[config.mk]
export PLATFORM = asap7
export DESIGN_NAME = sipo_frame_ctrl
export DESIGN_NICKNAME = d
export VERILOG_FILES = /design/src/rtl/sipo_frame_pkg.sv /design/src/rtl/sipo_word_buf.sv /design/src/rtl/sipo_frame_ctrl.sv
export SDC_FILE = /design/constraint.sdc
export NUM_CORES = 1
export LEC_CHECK = 0
export BUFFER_PORTS_ARGS = -buffer_cell BUFx2_ASAP7_75t_R
export CAP_MARGIN = 15
export CELL_PAD_IN_SITES_DETAIL_PLACEMENT = 0
export CELL_PAD_IN_SITES_GLOBAL_PLACEMENT = 1
export CORE_MARGIN = 0.75
export CORE_UTILIZATION = 46
export CORNER = BC
export CTS_BUF_LIST = BUFx8_ASAP7_75t_R
export DETAILED_ROUTE_END_ITERATION = 8
export GPL_TIMING_DRIVEN = 1
export PLACE_DENSITY = 0.79
export SLEW_MARGIN = 20
export SYNTH_ARGS = -nofsm -noshare
export SYNTH_HDL_FRONTEND = slang
export SYNTH_SLANG_ARGS = --single-unit
[constraint.sdc]
# times in ps, capacitances in fF
create_clock -name clk -period 150 [get_ports clk]
set_input_delay 30 -clock clk [delete_from_list [all_inputs] [get_ports clk]]
set_output_delay 30 -clock clk [all_outputs]
set_load 2 [all_outputs]
[src/rtl/sipo_frame_pkg.sv]
// Shared state encoding and line levels for the SIPO framing controller.
package sipo_frame_pkg;

  typedef enum logic [1:0] {
    IDLE   = 2'd0,
    DATA   = 2'd1,
    STOP   = 2'd2,
    PARITY = 2'd3
  } state_t;

  localparam logic START_LVL = 1'b0;
  localparam logic STOP_LVL  = 1'b1;

endpackage

[src/rtl/sipo_word_buf.sv]
// One-entry valid/ready holding register; flags a word offered while full and unread.
module sipo_word_buf #(
  parameter int DATA_W = 4
) (
  input  logic              clk,
  input  logic              rst_n,
  input  logic              load,
  input  logic [DATA_W-1:0] word,
  input  logic              data_ready,
  output logic [DATA_W-1:0] data_out,
  output logic              data_valid,
  output logic              overrun
);

  // A read on the same edge frees the slot, so the new word is accepted.
  logic slot_free;
  assign slot_free = !data_valid || data_ready;

  // NOTE: sequential state uses non-blocking (<=) so every register updates from pre-edge values.
  always_ff @(posedge clk or negedge rst_n) begin
    if (!rst_n) begin
      data_out   <= '0;
      data_valid <= 1'b0;
      overrun    <= 1'b0;
    end else begin
      overrun <= load && !slot_free;
      if (load && slot_free) begin
        data_out   <= word;
        data_valid <= 1'b1;
      end else if (data_valid && data_ready) begin
        data_valid <= 1'b0;
      end
    end
  end

endmodule

[src/rtl/sipo_frame_ctrl.sv]
// Start/stop framing FSM and shift register feeding a one-word output buffer.
// Optional even-parity check before the stop bit when PARITY_CHECK_EN is defined.
module sipo_frame_ctrl
  import sipo_frame_pkg::*;
#(
  parameter int DATA_W = 4,
  parameter int CNT_W  = $clog2(DATA_W)
) (
  input  logic              clk,
  input  logic              rst_n,
  input  logic              sample_en,
  input  logic              serial_in,
  output logic              shift_en,
  output logic [DATA_W-1:0] data_out,
  output logic              data_valid,
  input  logic              data_ready,
`ifdef PARITY_CHECK_EN
  output logic              parity_err,
`endif
  output logic              frame_err,
  output logic              overrun
);

  localparam logic [CNT_W-1:0] LAST_BIT = CNT_W'(DATA_W - 1);

  state_t            state_q, state_d;
  logic [CNT_W-1:0]  bit_cnt, cnt_d;
  logic [DATA_W-1:0] shreg, shreg_d;
  logic              load;
  logic              ferr_d;
`ifdef PARITY_CHECK_EN
  logic              perr_d;
`endif

  assign shift_en = sample_en && (state_q == DATA);

  // NOTE: every always_comb output gets a default first so no path can infer a latch.
  always_comb begin
    state_d = state_q;
    cnt_d   = bit_cnt;
    shreg_d = shreg;
    load    = 1'b0;
    ferr_d  = 1'b0;
`ifdef PARITY_CHECK_EN
    perr_d  = 1'b0;
`endif
    if (sample_en) begin
      case (state_q)
        IDLE: begin
          if (serial_in == START_LVL) begin
            state_d = DATA;
            cnt_d   = '0;
          end
        end
        DATA: begin
          shreg_d = {shreg[DATA_W-2:0], serial_in};
          if (bit_cnt == LAST_BIT) begin
`ifdef PARITY_CHECK_EN
            state_d = PARITY;
`else
            state_d = STOP;
`endif
          end else begin
            cnt_d = bit_cnt + CNT_W'(1);
          end
        end
`ifdef PARITY_CHECK_EN
        PARITY: begin
          if (serial_in == ^shreg) begin
            state_d = STOP;
          end else begin
            perr_d  = 1'b1;
            state_d = IDLE;
          end
        end
`endif
        STOP: begin
          // A low stop bit is consumed here; start detection resumes on the next strobe.
          if (serial_in == STOP_LVL) load = 1'b1;
          else                       ferr_d = 1'b1;
          state_d = IDLE;
        end
        default: state_d = IDLE;
      endcase
    end
  end

  always_ff @(posedge clk or negedge rst_n) begin
    if (!rst_n) begin
      state_q   <= IDLE;
      bit_cnt   <= '0;
      shreg     <= '0;
      frame_err <= 1'b0;
`ifdef PARITY_CHECK_EN
      parity_err <= 1'b0;
`endif
    end else begin
      state_q   <= state_d;
      bit_cnt   <= cnt_d;
      shreg     <= shreg_d;
      frame_err <= ferr_d;
`ifdef PARITY_CHECK_EN
      parity_err <= perr_d;
`endif
    end
  end

  sipo_word_buf #(.DATA_W(DATA_W)) u_word_buf (
    .clk        (clk),
    .rst_n      (rst_n),
    .load       (load),
    .word       (shreg),
    .data_ready (data_ready),
    .data_out   (data_out),
    .data_valid (data_valid),
    .overrun    (overrun)
  );

endmodule

==> results of run 1 <==
-- power by group through the flow --
stage | clock network (W) | logic (W) | registers (W)
2_1_floorplan | 0 | 0.000201 | 0.000289
3_3_place_gp | 0 | 0.000282 | 0.000287
3_5_place_dp | 0 | 0.000284 | 0.000288
4_1_cts | 0.000143 | 0.000327 | 0.000278
5_1_grt | 0.000149 | 0.000350 | 0.000283
6_report | 0.000141 | 0.000334 | 0.000277
-- cells by family (layout without fill, tap and decap cells) --
| family | count (synthesis) | in the layout |
|---|---|---|
| AOI/OAI and AO/OA | 18 | 18 |
| and+or+nand+nor | 18 | 18 |
| other | 1 | 15 |
| DFF | 15 | 15 |
| buffers and inverters | 15 | 40 |
-- stage by stage --
step	setup TNS [ps]	total power, W	worst slack [ps]	hold WS [ps]	util, %
4_1_cts	-9.834	0.0007481	-9.834	2.337	66.42
2_1_floorplan	0	0.0004909	4.512	13.10	-
6_report	-10.88	0.0007524	-10.88	1.240	66.69
3_3_place_gp	0	0.0005684	2.975	35.07	61.42
3_5_place_dp	0	0.0005723	3.873	35.25	61.42
5_1_grt	-14.66	0.0007825	-14.66	2.809	66.69
-- worst paths after layout --
path                            cells past startpoint  slack (ps)                   start                                  to
worst max-delay path                                4         -11  state_q[1]$_DFFE_PN0P_                            shift_en
worst min-delay path                                1           1                   rst_n  u_word_buf.data_out[1]$_DFFE_PN0P_
worst max register to register                      4           5  state_q[1]$_DFFE_PN0P_  u_word_buf.data_out[1]$_DFFE_PN0P_
worst min register to register                      1          42    shreg[3]$_DFFE_PN0P_  u_word_buf.data_out[3]$_DFFE_PN0P_
max in group asynchronous                           1         139                   rst_n                shreg[0]$_DFFE_PN0P_
min in group clk                                    2          16               sample_en                 frame_err$_DFF_PN0_
-- synth_stat cells --
cell	instances
DFFASRHQNx1_ASAP7_75t_R	15
INVx1_ASAP7_75t_R	13
AND2x2_ASAP7_75t_R	8
AOI21x1_ASAP7_75t_R	7
OA21x2_ASAP7_75t_R	5
NOR2x1_ASAP7_75t_R	3
AND4x2_ASAP7_75t_R	2
AO32x1_ASAP7_75t_R	2
AND3x1_ASAP7_75t_R	1
AO21x1_ASAP7_75t_R	1
AO21x2_ASAP7_75t_R	1
AO22x1_ASAP7_75t_R	1
INVx4_ASAP7_75t_R	1
INVx5_ASAP7_75t_R	1
NAND2x1_ASAP7_75t_R	1
OAI21x1_ASAP7_75t_R	1
OR2x2_ASAP7_75t_R	1
OR2x4_ASAP7_75t_R	1
OR5x1_ASAP7_75t_R	1
TIEHIx1_ASAP7_75t_R	1
-- flip-flops by register name, summed over array words and instances (netlist names) --
signal	flops
shreg	4
u_word_buf.data_valid	1
frame_err	1
u_word_buf.data_out	4
u_word_buf.overrun	1
bit_cnt	2
state_q	2
-- layer usage --
layer	track usage, %	vias to the layer above	wire length, um
M1	-	278	-
M2	14.63	394	64
M3	14.95	44	93
M4	2.128	9	15
M5	3.309	0	6
M6	0	0	0
M7	0	-	0
-- layout make-up --
class	instances	area [um2]	area share, %
clock buffers	3	0.5249	3.692
clock inverters	1	0.04374	0.3077
inverters	15	0.7727	5.436
multi-input cells	36	3.747	26.36
flip-flops and latches	15	5.686	40.00
well taps	34	0.9914	6.974
tie cells	15	0.6561	4.615
repair buffers	21	1.793	12.62
-- critical path, stage by stage (launching register included) --
cell	delay (ps)
DFFASRHQNx1_ASAP7_75t_R	45
NAND2x1_ASAP7_75t_R	15
OR2x6_ASAP7_75t_R	20
INVx6_ASAP7_75t_R	5
BUFx6f_ASAP7_75t_R	11
-- what timing repair did --
action | CTS | global route
setup buffers | 4 | 0
pin swaps | 2 | 2
resized for setup | 5 | 2
setup endpoints to repair | 1 | 6
==> implementation parameters, run 1 <==
Parameter                              Value

Power
  Fraction of power consumed by the clock network ... between 10% and 20%
  Switching power ... 0.0002507 W
  Power density over cell area ... 52930 nW/um2
  Max rail drop VDD ... 15130 uV
  Leakage power of the design ... a little over 7 nW
  Cell internal power dissipation ... between 0.0005 and 0.0006 W
  Power share of the combinational group ... 44.4%
  Sequential power share ... 36.8%
  Net switching share of the total power ... 33.32%

Logic synthesis
  Cell type contributing the most total cell area after synthesis ... DFFASRHQNx1_ASAP7_75t_R
  Combined area of all synthesized cells ... slightly above 10 um2
  Post-Synthesis Cells ... 67
  Main combinational cell family by area after synthesis ... compound AO/OA/AOI/OAI gates
  Synthesized-area fraction occupied by adder cells ... 0%
  Top-area cell type share of the netlist area ... 55.87%
  Total of warnings raised by yosys ... 1
  Post-synthesis register bit count ... 15
  Post-synth cell types ... 20
  Compound-gate portion of the synthesized area ... roughly 20%
  Parity-gate share of the synthesized area counting xor and xnor cells ... 0%
  Sequential area share after synthesis ... around 56%
  Basic-gate share of the synthesized area counting and, or, nand and nor cells ... between 10% and 20%
  Post-synthesis area per instance ... 0.1519 um2
  Largest cells by area after synthesis ... DFFASRHQNx1_ASAP7_75t_R 56%, AOI21x1_ASAP7_75t_R 8.0%, AND2x2_ASAP7_75t_R 6.9%

Cells and area
  Fraction of layout cells with a size suffix above 1 ... between 40% and 50%
  Fill cells ... between 100 and 150
  Most used cells in the layout excluding fill and tap cells ... 15 x DFFASRHQNx1_ASAP7_75t_R, 15 x TIEHIx1_ASAP7_75t_R, 14 x INVx1_ASAP7_75t_R
  P&R area growth vs syn ... 39.68%
  Diode insertion count for antenna repair ... 0
  Total number of nets in the final design ... between 100 and 150
  Final instance area ... 14.22 um2
  Non-filler instance count after layout ... 140

Timing
  Actual slew at the worst max-slew pin ... around 47 ps
  Final Critical Period ... approximately 160 ps
  Worst setup margin ... -10.88 ps
  Hold violation count in the final report ... 0
  Setup Skew ... 1.189 ps
  Highest attainable clock frequency ... 6216 MHz
  Max-Slew Margin vs Limit ... ~85%
  RSZ-0062 raised after global routing ... yes
  Final-report max-slew violation count ... 0
  Final setup violation count ... 1
  Ratio of final minimum period to clock period ... 107.3%

Min path
  Worst min-delay path category ... primary input to asynchronous set/reset pin

Routing
  Initial drt markers ... 15
  Number of iterations in the first detailed-routing pass ... 2
  Number of nets still failing antenna checks after routing ... 0
  Mean routed wirelength per cell ... 1.286 um
  Via Count ... 725
  Final wirelength ... 180 um
  Number of remaining DRC errors ... 0
  Via density per instance ... 5.179

GRT
  Wire length of the first global-routing pass ... 314 um
  GR Overflow Total ... 0
  Number of global-route vias before repair ... 716
  Overall Global Routing Usage ... under 10%
  Pin count of the biggest net entering global routing ... 16

Place
  Final estimated routing congestion in global placement ... 0.5104
  Placed insts ... 132
  Port-buffer cells ... 12
  Placement-stage cell area ... 13.09 um2
  Post-DP HPWL ... about 140 um

Floorplan
  Core area ... 21.32 um2
  Die boundary width ... 6.203 um
  Starting density of the core ... 47.74%
  Count of pins on the block boundary ... 13
  Chip height ... 6.203 um
  Area of the die ... slightly below 40 um2
  Standard-cell rows ... 17

Worst setup path
  Data arrival at the endpoint of the critical path ... about 130 ps
  Worst setup SP type ... flip-flop
  Capturing element type of the critical path ... output pin
  Crit Path Class ... flip-flop to output pin
  Max Fanout on Critical Path ... 3
  CP Data Required Time ... 120 ps

Run
  Max-Cap Viols ... 0

Clocking
  CTS root buffer ... BUFx8_ASAP7_75t_R
  Sink count of the clock tree ... 15
  Cts hold-fix bufs ... 0
  Clock insertion delay at the later pin of the skew report ... roughly 33 ps
  Maximum count of clock buffers along a single path ... 2
  H-Tree Level Count ... 1
  TritonCTS Buffers ... 3
  Worst-path clk slew ... 10 ps
  Clock tree from TritonCTS ... done

Status
  Result of the run ... finished, violations left
  Violated checks ... negative setup slack
Power figures use the tool's default switching activity.
==> run 2, diff against run 1 <==
--- a/config.mk
+++ b/config.mk
@@ -9,6 +9,7 @@
 export CAP_MARGIN = 15
 export CELL_PAD_IN_SITES_DETAIL_PLACEMENT = 0
 export CELL_PAD_IN_SITES_GLOBAL_PLACEMENT = 1
+export CORE_ASPECT_RATIO = 1.25
 export CORE_MARGIN = 0.75
 export CORE_UTILIZATION = 46
 export CORNER = BC
==> run 2 against run 1 <==
The run still ends with negative setup slack unresolved. Maximum frequency rose by 0.58%. First-iteration DRC count did not move. Total power rose by 1.1%. Final area rose by 1.5%. Core utilization rose by 0.98 points. Wire length fell by 3.3%. Sequential share of layout area fell by 0.61 points. Combinational power barely moved. Final cell count rose by 3.6%. Clock power rose by 3%. Clock skew rose by 0.23 ps. Worst setup slack improved by 0.92 ps. Largest power group unchanged.
==> implementation parameters, run 2 (synthesized netlist as in run 1, its figures left out) <==
Parameter                              Value

Place
  Post-DP HPWL ... 129 um (-7.1%)
  Final estimated routing congestion in global placement ... 0.5030 (-1.4%)
  Dpl ws ... 5.750 ps (+1.877 ps)
  Port-buffer cells ... 12 (unchanged)
  Placement-stage cell area ... 13.21 um2 (+0.89%)

Clocking
  Clock insertion delay at the later pin of the skew report ... 33 ps (about the same)
  Sink count of the clock tree ... 15 (unchanged)
  Clock tree from TritonCTS ... done
  Maximum count of clock buffers along a single path ... 2 (unchanged)
  Worst-path clk slew ... 10 ps (about the same)
  H-Tree Level Count ... 1 (unchanged)
  CTS root buffer ... BUFx8_ASAP7_75t_R
  TritonCTS Buffers ... 3 (unchanged)
  Cts hold-fix bufs ... 0 (unchanged)

Routing
  Final wirelength ... 174 um (-3.3%)
  Number of remaining DRC errors ... 0 (unchanged)
  Via density per instance ... 4.910 (-5.2%)
  Number of nets still failing antenna checks after routing ... 0 (unchanged)
  Via Count ... 712 (-1.8%)
  Number of iterations in the first detailed-routing pass ... 2 (unchanged)
  Mean routed wirelength per cell ... 1.200 um (-6.7%)
  Initial drt markers ... 15 (unchanged)

Worst setup path
  CP Data Required Time ... 120 ps (about the same)
  Number of cells traversed by the worst register-to-register path ... 5 (+1)
  Stage delay of the slowest cell on the critical path ... 44 ps (about the same)
  Max Fanout on Critical Path ... 2 (-1)
  Cell Chain, Critical Path ... NAND2x1, OR2x6, INVx6, BUFx6f
  Capturing element type of the critical path ... output pin
  Worst setup SP type ... flip-flop
  Data arrival at the endpoint of the critical path ... 130 ps (about the same)
  Crit Path Class ... flip-flop to output pin
  Master of the slowest instance on the critical path ... DFFASRHQNx1_ASAP7_75t_R

Power
  Power density over cell area ... 52680 nW/um2 (-0.48%)
  Max rail drop VDD ... 13240 uV (-12%)
  Leakage power of the design ... 7.307 nW (+1.7%)

GRT
  Pin count of the biggest net entering global routing ... 16 (unchanged)
  GR Overflow Total ... 0 (unchanged)
  Overall Global Routing Usage ... 6.614% (-0.52 points)
  Wire length of the first global-routing pass ... 316 um (+0.64%)
  Number of global-route vias before repair ... 700 (-2.2%)

Timing
  Final-report max-slew violation count ... 0 (unchanged)
  Final Critical Period ... 160.0 ps (-0.9235 ps)
  Final setup violation count ... 1 (unchanged)
  Highest attainable clock frequency ... 6252 MHz (+0.58%)
  Ratio of final minimum period to clock period ... 106.6% (-0.62 points)
  Hold violation count in the final report ... 0 (unchanged)
  Setup total negative slack ... -9.953 ps (+0.9236 ps)
  Worst setup margin ... -9.953 ps (+0.9236 ps)
  Max-Slew Margin vs Limit ... 85.26% (about the same)
  Setup Skew ... 1.419 ps (+0.2297 ps)
  RSZ-0062 raised after global routing ... yes
  Actual slew at the worst max-slew pin ... 47.15 ps (+0.2040 ps)

Min path
  Worst min-delay path category ... primary input to asynchronous set/reset pin

Floorplan
  Die boundary width ... 5.707 um (-8.0%)
  Starting density of the core ... 47.71% (about the same)
  Count of pins on the block boundary ... 13 (unchanged)
  Area of the die ... 38.57 um2 (+0.25%)
  Chip height ... 6.759 um (+9.0%)
  Core area ... 21.33 um2 (about the same)
  Standard-cell rows ... 19 (+2)

Cells and area
  Diode insertion count for antenna repair ... 0 (unchanged)
  Fill cells ... 129 (+22%)
  Most used cells in the layout excluding fill and tap cells ... 15 x DFFASRHQNx1_ASAP7_75t_R, 15 x TIEHIx1_ASAP7_75t_R, 13 x INVx1_ASAP7_75t_R
  Total number of nets in the final design ... 113 (+0.89%)
  P&R area growth vs syn ... 41.83%
  Largest registers ... shreg (4), u_word_buf.data_out (4)
  Final instance area ... 14.43 um2 (+1.5%)
  Fraction of layout cells with a size suffix above 1 ... 42.99% (+1.5 points)

Status
  Violated checks ... negative setup slack
  Result of the run ... finished, violations left

Run
  Max-Cap Viols ... 0 (unchanged)
run 2: changes by cell type in the layout (fill, tap and decap cells not counted), sizes merged:
cell,delta
BUF,+1
run 2: metrics by stage:
| stage | hold slack, ps | total power [W] | util [%] | instances |
|---|---|---|---|---|
| 4_1_cts | 2.418 | 0.0007516 | 66.99 | 144 |
| 3_5_place_dp | 35.29 | 0.0005733 | 61.93 | 136 |
| 5_1_grt | 2.224 | 0.0007895 | 67.67 | 145 |
| 6_report | 1.502 | 0.0007603 | 67.67 | 145 |
| 2_1_floorplan | 13.10 | 0.0004909 | - | 81 |
| 3_3_place_gp | 35.05 | 0.0005699 | 61.93 | 136 |
run 2: cell type report:
class / instances / area, um2 / area share (%)
clock buffer: 3 / 0.5249 / 3.636
clock inverter: 1 / 0.05832 / 0.4040
inverter: 15 / 0.7727 / 5.354
multi-input combinational: 36 / 3.747 / 25.96
sequential: 15 / 5.686 / 39.39
tap: 38 / 1.108 / 7.677
tie: 15 / 0.6561 / 4.545
timing repair buffer: 22 / 1.881 / 13.03
run 2: worst max-delay path: cells and delay by family, from the launching register on:
kind,cells,cell delay (ps)
buffers and inverters,2,16
flip-flops,1,44
AND/OR/NAND/NOR,2,36
run 2: report_power, final:
group          internal, W  leakage [nW]  total [W]  switching [W]
Combinational     0.000188          5.05   0.000332       0.000144
Clock            0.0000926         0.489   0.000145      0.0000528
Sequential        0.000226          1.77   0.000283      0.0000570
run 2: per-layer routing:
metal	up-vias	wire length, um	GRT usage, %
M7	-	0	0
M6	0	0	0
M5	0	4	2.273
M4	9	14	1.944
M3	39	91	15.05
M2	384	64	12.83
M1	280	-	-
run 2: worst paths after layout:
path | start | to | slack (ps)
min | rst_n | frame_err$_DFF_PN0_ | 2
max | state_q[1]$_DFFE_PN0P_ | shift_en | -10
min reg2reg | shreg[3]$_DFFE_PN0P_ | shreg[3]$_DFFE_PN0P_ | 42
min in group clk | sample_en | frame_err$_DFF_PN0_ | 16
max reg2reg | state_q[0]$_DFFE_PN0P_ | u_word_buf.data_out[1]$_DFFE_PN0P_ | 4
max in group asynchronous | rst_n | u_word_buf.data_out[2]$_DFFE_PN0P_ | 139
run 2: timing repair:
action,in CTS,in global routing
endpoints found under the setup margin,1,6
cloned,0,0
setup buffers,4,1
pin swaps,2,3
resized for setup,5,2
==> run 3, diff against run 2 <==
--- a/config.mk
+++ b/config.mk
@@ -5,18 +5,19 @@
 export SDC_FILE = /design/constraint.sdc
 export NUM_CORES = 1
 export LEC_CHECK = 0
+export ABC_AREA = 1
 export BUFFER_PORTS_ARGS = -buffer_cell BUFx2_ASAP7_75t_R
 export CAP_MARGIN = 15
 export CELL_PAD_IN_SITES_DETAIL_PLACEMENT = 0
 export CELL_PAD_IN_SITES_GLOBAL_PLACEMENT = 1
 export CORE_ASPECT_RATIO = 1.25
 export CORE_MARGIN = 0.75
-export CORE_UTILIZATION = 46
+export CORE_UTILIZATION = 47
 export CORNER = BC
 export CTS_BUF_LIST = BUFx8_ASAP7_75t_R
 export DETAILED_ROUTE_END_ITERATION = 8
 export GPL_TIMING_DRIVEN = 1
-export PLACE_DENSITY = 0.79
+export PLACE_DENSITY = 0.8
 export SLEW_MARGIN = 20
 export SYNTH_ARGS = -nofsm -noshare
 export SYNTH_HDL_FRONTEND = slang
==> run 3 against run 2 <==
The run still ends with negative setup slack unresolved. Core utilization decreased by 4.2 points. Global-route usage decreased by 0.60 points. First-iteration DRC count decreased by 13%. Clock skew decreased by 0.27 ps. Maximum frequency increased by 2.1%. Sequential power decreased by 6%. Largest cell class unchanged. Largest power group unchanged.
==> implementation parameters, run 3 <==
Parameter                              Value

Cells and area
  Non-filler instance count after layout ... 167 (+15%)
  Fill cells ... 147 (+14%)
  Most used cells in the layout excluding fill and tap cells ... 15 x DFFASRHQNx1_ASAP7_75t_R, 15 x TIEHIx1_ASAP7_75t_R, 14 x INVx1_ASAP7_75t_R
  P&R area growth vs syn ... 31.61%
  Largest registers ... shreg (4), u_word_buf.data_out (4)
  Multi-input logic area ... 5.380 um2 (+44%)
  Fraction of layout cells with a size suffix above 1 ... 32.00% (-11 points)
  Final instance area ... 16.33 um2 (+13%)
  Total number of nets in the final design ... 131 (+16%)
  Register area ... 5.686 um2 (unchanged)
  Diode insertion count for antenna repair ... 0 (unchanged)

Status
  Violated checks ... negative setup slack
  Result of the run ... finished, violations left

Routing
  Mean routed wirelength per cell ... 1.138 um (-5.2%)
  Number of remaining DRC errors ... 0 (unchanged)
  Number of iterations in the first detailed-routing pass ... 2 (unchanged)
  Via Count ... 790 (+11%)
  Initial drt markers ... 13 (-2)
  Final wirelength ... 190 um (+9.2%)
  Number of nets still failing antenna checks after routing ... 0 (unchanged)
  Via density per instance ... 4.731 (-3.7%)

Clocking
  TritonCTS Buffers ... 3 (unchanged)
  H-Tree Level Count ... 1 (unchanged)
  Clock tree from TritonCTS ... done
  Sink count of the clock tree ... 15 (unchanged)
  Maximum count of clock buffers along a single path ... 2 (unchanged)
  Clock insertion delay at the later pin of the skew report ... 33 ps (about the same)
  Worst-path clk slew ... 10 ps (about the same)
  CTS root buffer ... BUFx8_ASAP7_75t_R

Logic synthesis
  Top-area cell type share of the netlist area ... 45.83% (-10 points)
  Synth async-reset ratio ... 100.0% (unchanged)
  Total of warnings raised by yosys ... 1 (unchanged)
  Most repeated cell in the gate-level netlist after synthesis ... DFFASRHQNx1_ASAP7_75t_R
  Combined area of all synthesized cells ... 12.41 um2 (+22%)
  Post-Synthesis Cells ... 87 (+30%)
  Most instantiated cells after synthesis ... 15 x DFFASRHQNx1_ASAP7_75t_R, 14 x INVx1_ASAP7_75t_R, 13 x NAND2x1_ASAP7_75t_R
  Post-synthesis area per instance ... 0.1426 um2 (-6.1%)
  Sequential area share after synthesis ... 45.83% (-10 points)
  Cell type contributing the most total cell area after synthesis ... DFFASRHQNx1_ASAP7_75t_R
  Largest cells by area after synthesis ... DFFASRHQNx1_ASAP7_75t_R 46%, NAND2x1_ASAP7_75t_R 9.2%, OAI21x1_ASAP7_75t_R 8.5%
  Post-synthesis register bit count ... 15 (unchanged)
  Top FF cell, synth ... DFFASRHQNx1_ASAP7_75t_R
  Post-synth cell types ... 21 (+5.0%)

Power
  Power share of the combinational group ... 53.3% (+9.6 points)
  Sequential power share ... 30.1% (-7.1 points)
  Overall power consumption ... 0.0008870 W (+17%)
  Cell internal power dissipation ... 0.0005354 W (+5.7%)
  Leakage power of the design ... 7.884 nW (+7.9%)
  Power density over cell area ... 54320 nW/um2 (+3.1%)
  Net switching share of the total power ... 39.63% (+6.2 points)
  Max rail drop VDD ... 20040 uV (+51%)
  Fraction of power consumed by the clock network ... 16.6% (-2.5 points)
  Switching power ... 0.0003516 W (+38%)

Worst setup path
  Data arrival at the endpoint of the critical path ... 127 ps (-3 ps)
  Worst setup SP type ... flip-flop
  Crit Path Class ... flip-flop to output pin
  Stage delay of the slowest cell on the critical path ... 51 ps (+7 ps)
  Master of the slowest instance on the critical path ... DFFASRHQNx1_ASAP7_75t_R
  CP Data Required Time ... 120 ps (about the same)
  Max Fanout on Critical Path ... 3 (+1)
  Capturing element type of the critical path ... output pin
  Cell Chain, Critical Path ... INVx4, AND3x4, BUFx6f

Floorplan
  Die boundary width ... 6.095 um (+6.8%)
  Starting density of the core ... 48.24% (+0.53 points)
  Core area ... 25.72 um2 (+21%)
  Chip height ... 7.244 um (+7.2%)
  Area of the die ... 44.15 um2 (+14%)
  Standard-cell rows ... 21 (+2)
  Count of pins on the block boundary ... 13 (unchanged)

Timing
  Hold violation count in the final report ... 0 (unchanged)
  Ratio of final minimum period to clock period ... 104.4% (-2.2 points)
  RSZ-0062 raised after global routing ... yes
  Final Critical Period ... 156.6 ps (-3.347 ps)
  Worst hold margin ... 1.814 ps (+0.3114 ps)
  Final setup violation count ... 3 (+2)
  Worst setup margin ... -6.606 ps (+3.347 ps)
  Highest attainable clock frequency ... 6385 MHz (+2.1%)
  Final-report max-slew violation count ... 0 (unchanged)
  Max-Slew Margin vs Limit ... 81.65% (-3.6 points)
  Actual slew at the worst max-slew pin ... 58.72 ps (+11.56 ps)
  Setup Skew ... 1.148 ps (-0.2707 ps)

GRT
  Layer carrying the most global-route usage ... M3
  Wire length of the first global-routing pass ... 319 um (+0.95%)
  Overall Global Routing Usage ... 6.017% (-0.60 points)
  Global routing usage on M2 ... 12.28% (-0.55 points)
  M4 routing resource usage after global routing ... 1.004% (-0.94 points)
  Global-route M3 utilization ... 12.59% (-2.5 points)
  Number of global-route vias before repair ... 781 (+12%)
  GR Overflow Total ... 0 (unchanged)
  Pin count of the biggest net entering global routing ... 16 (unchanged)

Run
  Max-Cap Viols ... 0 (unchanged)

Place
  Placement-stage cell area ... 15.00 um2 (+14%)
  Placed insts ... 157 (+15%)
  Post-DP HPWL ... 139.6 um (+8.2%)
  Port-buffer cells ... 12 (unchanged)
  Final estimated routing congestion in global placement ... 0.5107 (+1.5%)

Min path
  Worst min-delay path category ... primary input to asynchronous set/reset pin
[run 3: cell count changes after synthesis, sizes merged, moves of 2 or more]
cell   before  now
AO32        2    0
OA21        5    2
INV        15   17
BUF         0    3
NAND2       1   15
AND2        8    1
AND3        1    6
OR2         2    0
OAI21       1    9
NOR2        3    8
[run 3: power by group through the flow]
stage | logic [W] | registers [W] | clock network, W
after detailed placement | 0.000393 | 0.000285 | 0
after global routing | 0.000497 | 0.000271 | 0.000153
final | 0.000473 | 0.000267 | 0.000147
after floorplan | 0.000369 | 0.000262 | 0
after CTS | 0.000444 | 0.000267 | 0.000148
after global placement | 0.000391 | 0.000285 | 0
[run 3: per-layer routing]
layer	share of wire, %	vias up	wire length, um
M1	-	328	-
M3	54	23	102
M6	0	0	0
M7	0	-	0
M4	3.7	12	7
M5	4.7	0	9
M2	37	427	71
[run 3: final timing paths]
check	cells past startpoint	from	to	slack, ps
worst min register to register	1	shreg[0]$_DFFE_PN0P_	shreg[1]$_DFFE_PN0P_	45
max in group asynchronous	1	rst_n	shreg[0]$_DFFE_PN0P_	139
worst max register to register	5	state_q[0]$_DFFE_PN0P_	bit_cnt[1]$_DFFE_PN0P_	-0.2
worst min-delay path	1	rst_n	bit_cnt[1]$_DFFE_PN0P_	2
min in group clk	2	sample_en	frame_err$_DFF_PN0_	15
worst max-delay path	3	state_q[0]$_DFFE_PN0P_	shift_en	-7
[run 3: final cells by class]
cell class / instances / share of cell area [%]
clock buffer: 3 / 3.214
clock inverter: 1 / 0.3571
inverter: 17 / 5.268
multi-input combinational: 51 / 32.95
sequential: 15 / 34.82
tap: 42 / 7.500
tie: 15 / 4.018
timing repair buffer: 23 / 11.88
[run 3: logic make-up after synthesis]
kind of cell           share of synthesized area [%]
buffers and inverters                          11.40
AOI/OAI and AO/OA                              18.10
DFF                                            45.83
other                                         0.3525
and+or+nand+nor                                24.32
[run 3: repair_timing]
action | 4_1_cts | 5_1_grt
setup buffers | 4 | 2
cloned | 0 | 0
hold buffers | 0 | 0
pin swaps | 2 | 5
gates resized for setup | 3 | 3
setup endpoints to repair | 2 | 4
[run 3: critical path: cells and delay by family, from the launching register on]
kind,cells,cell delay (ps)
simple gates,1,20
flops,1,51
buf+inv,2,21
[run 3: stage by stage]
step / TNS (ps) / setup slack [ps] / utilization, %
after floorplan: 0 / 14.38 / -
after global placement: 0 / 3.906 / 58.33
after detailed placement: 0 / 1.866 / 58.33
after CTS: -6.114 / -6.114 / 62.24
after global routing: -14.61 / -8.603 / 63.49
final: -6.867 / -6.606 / 63.49
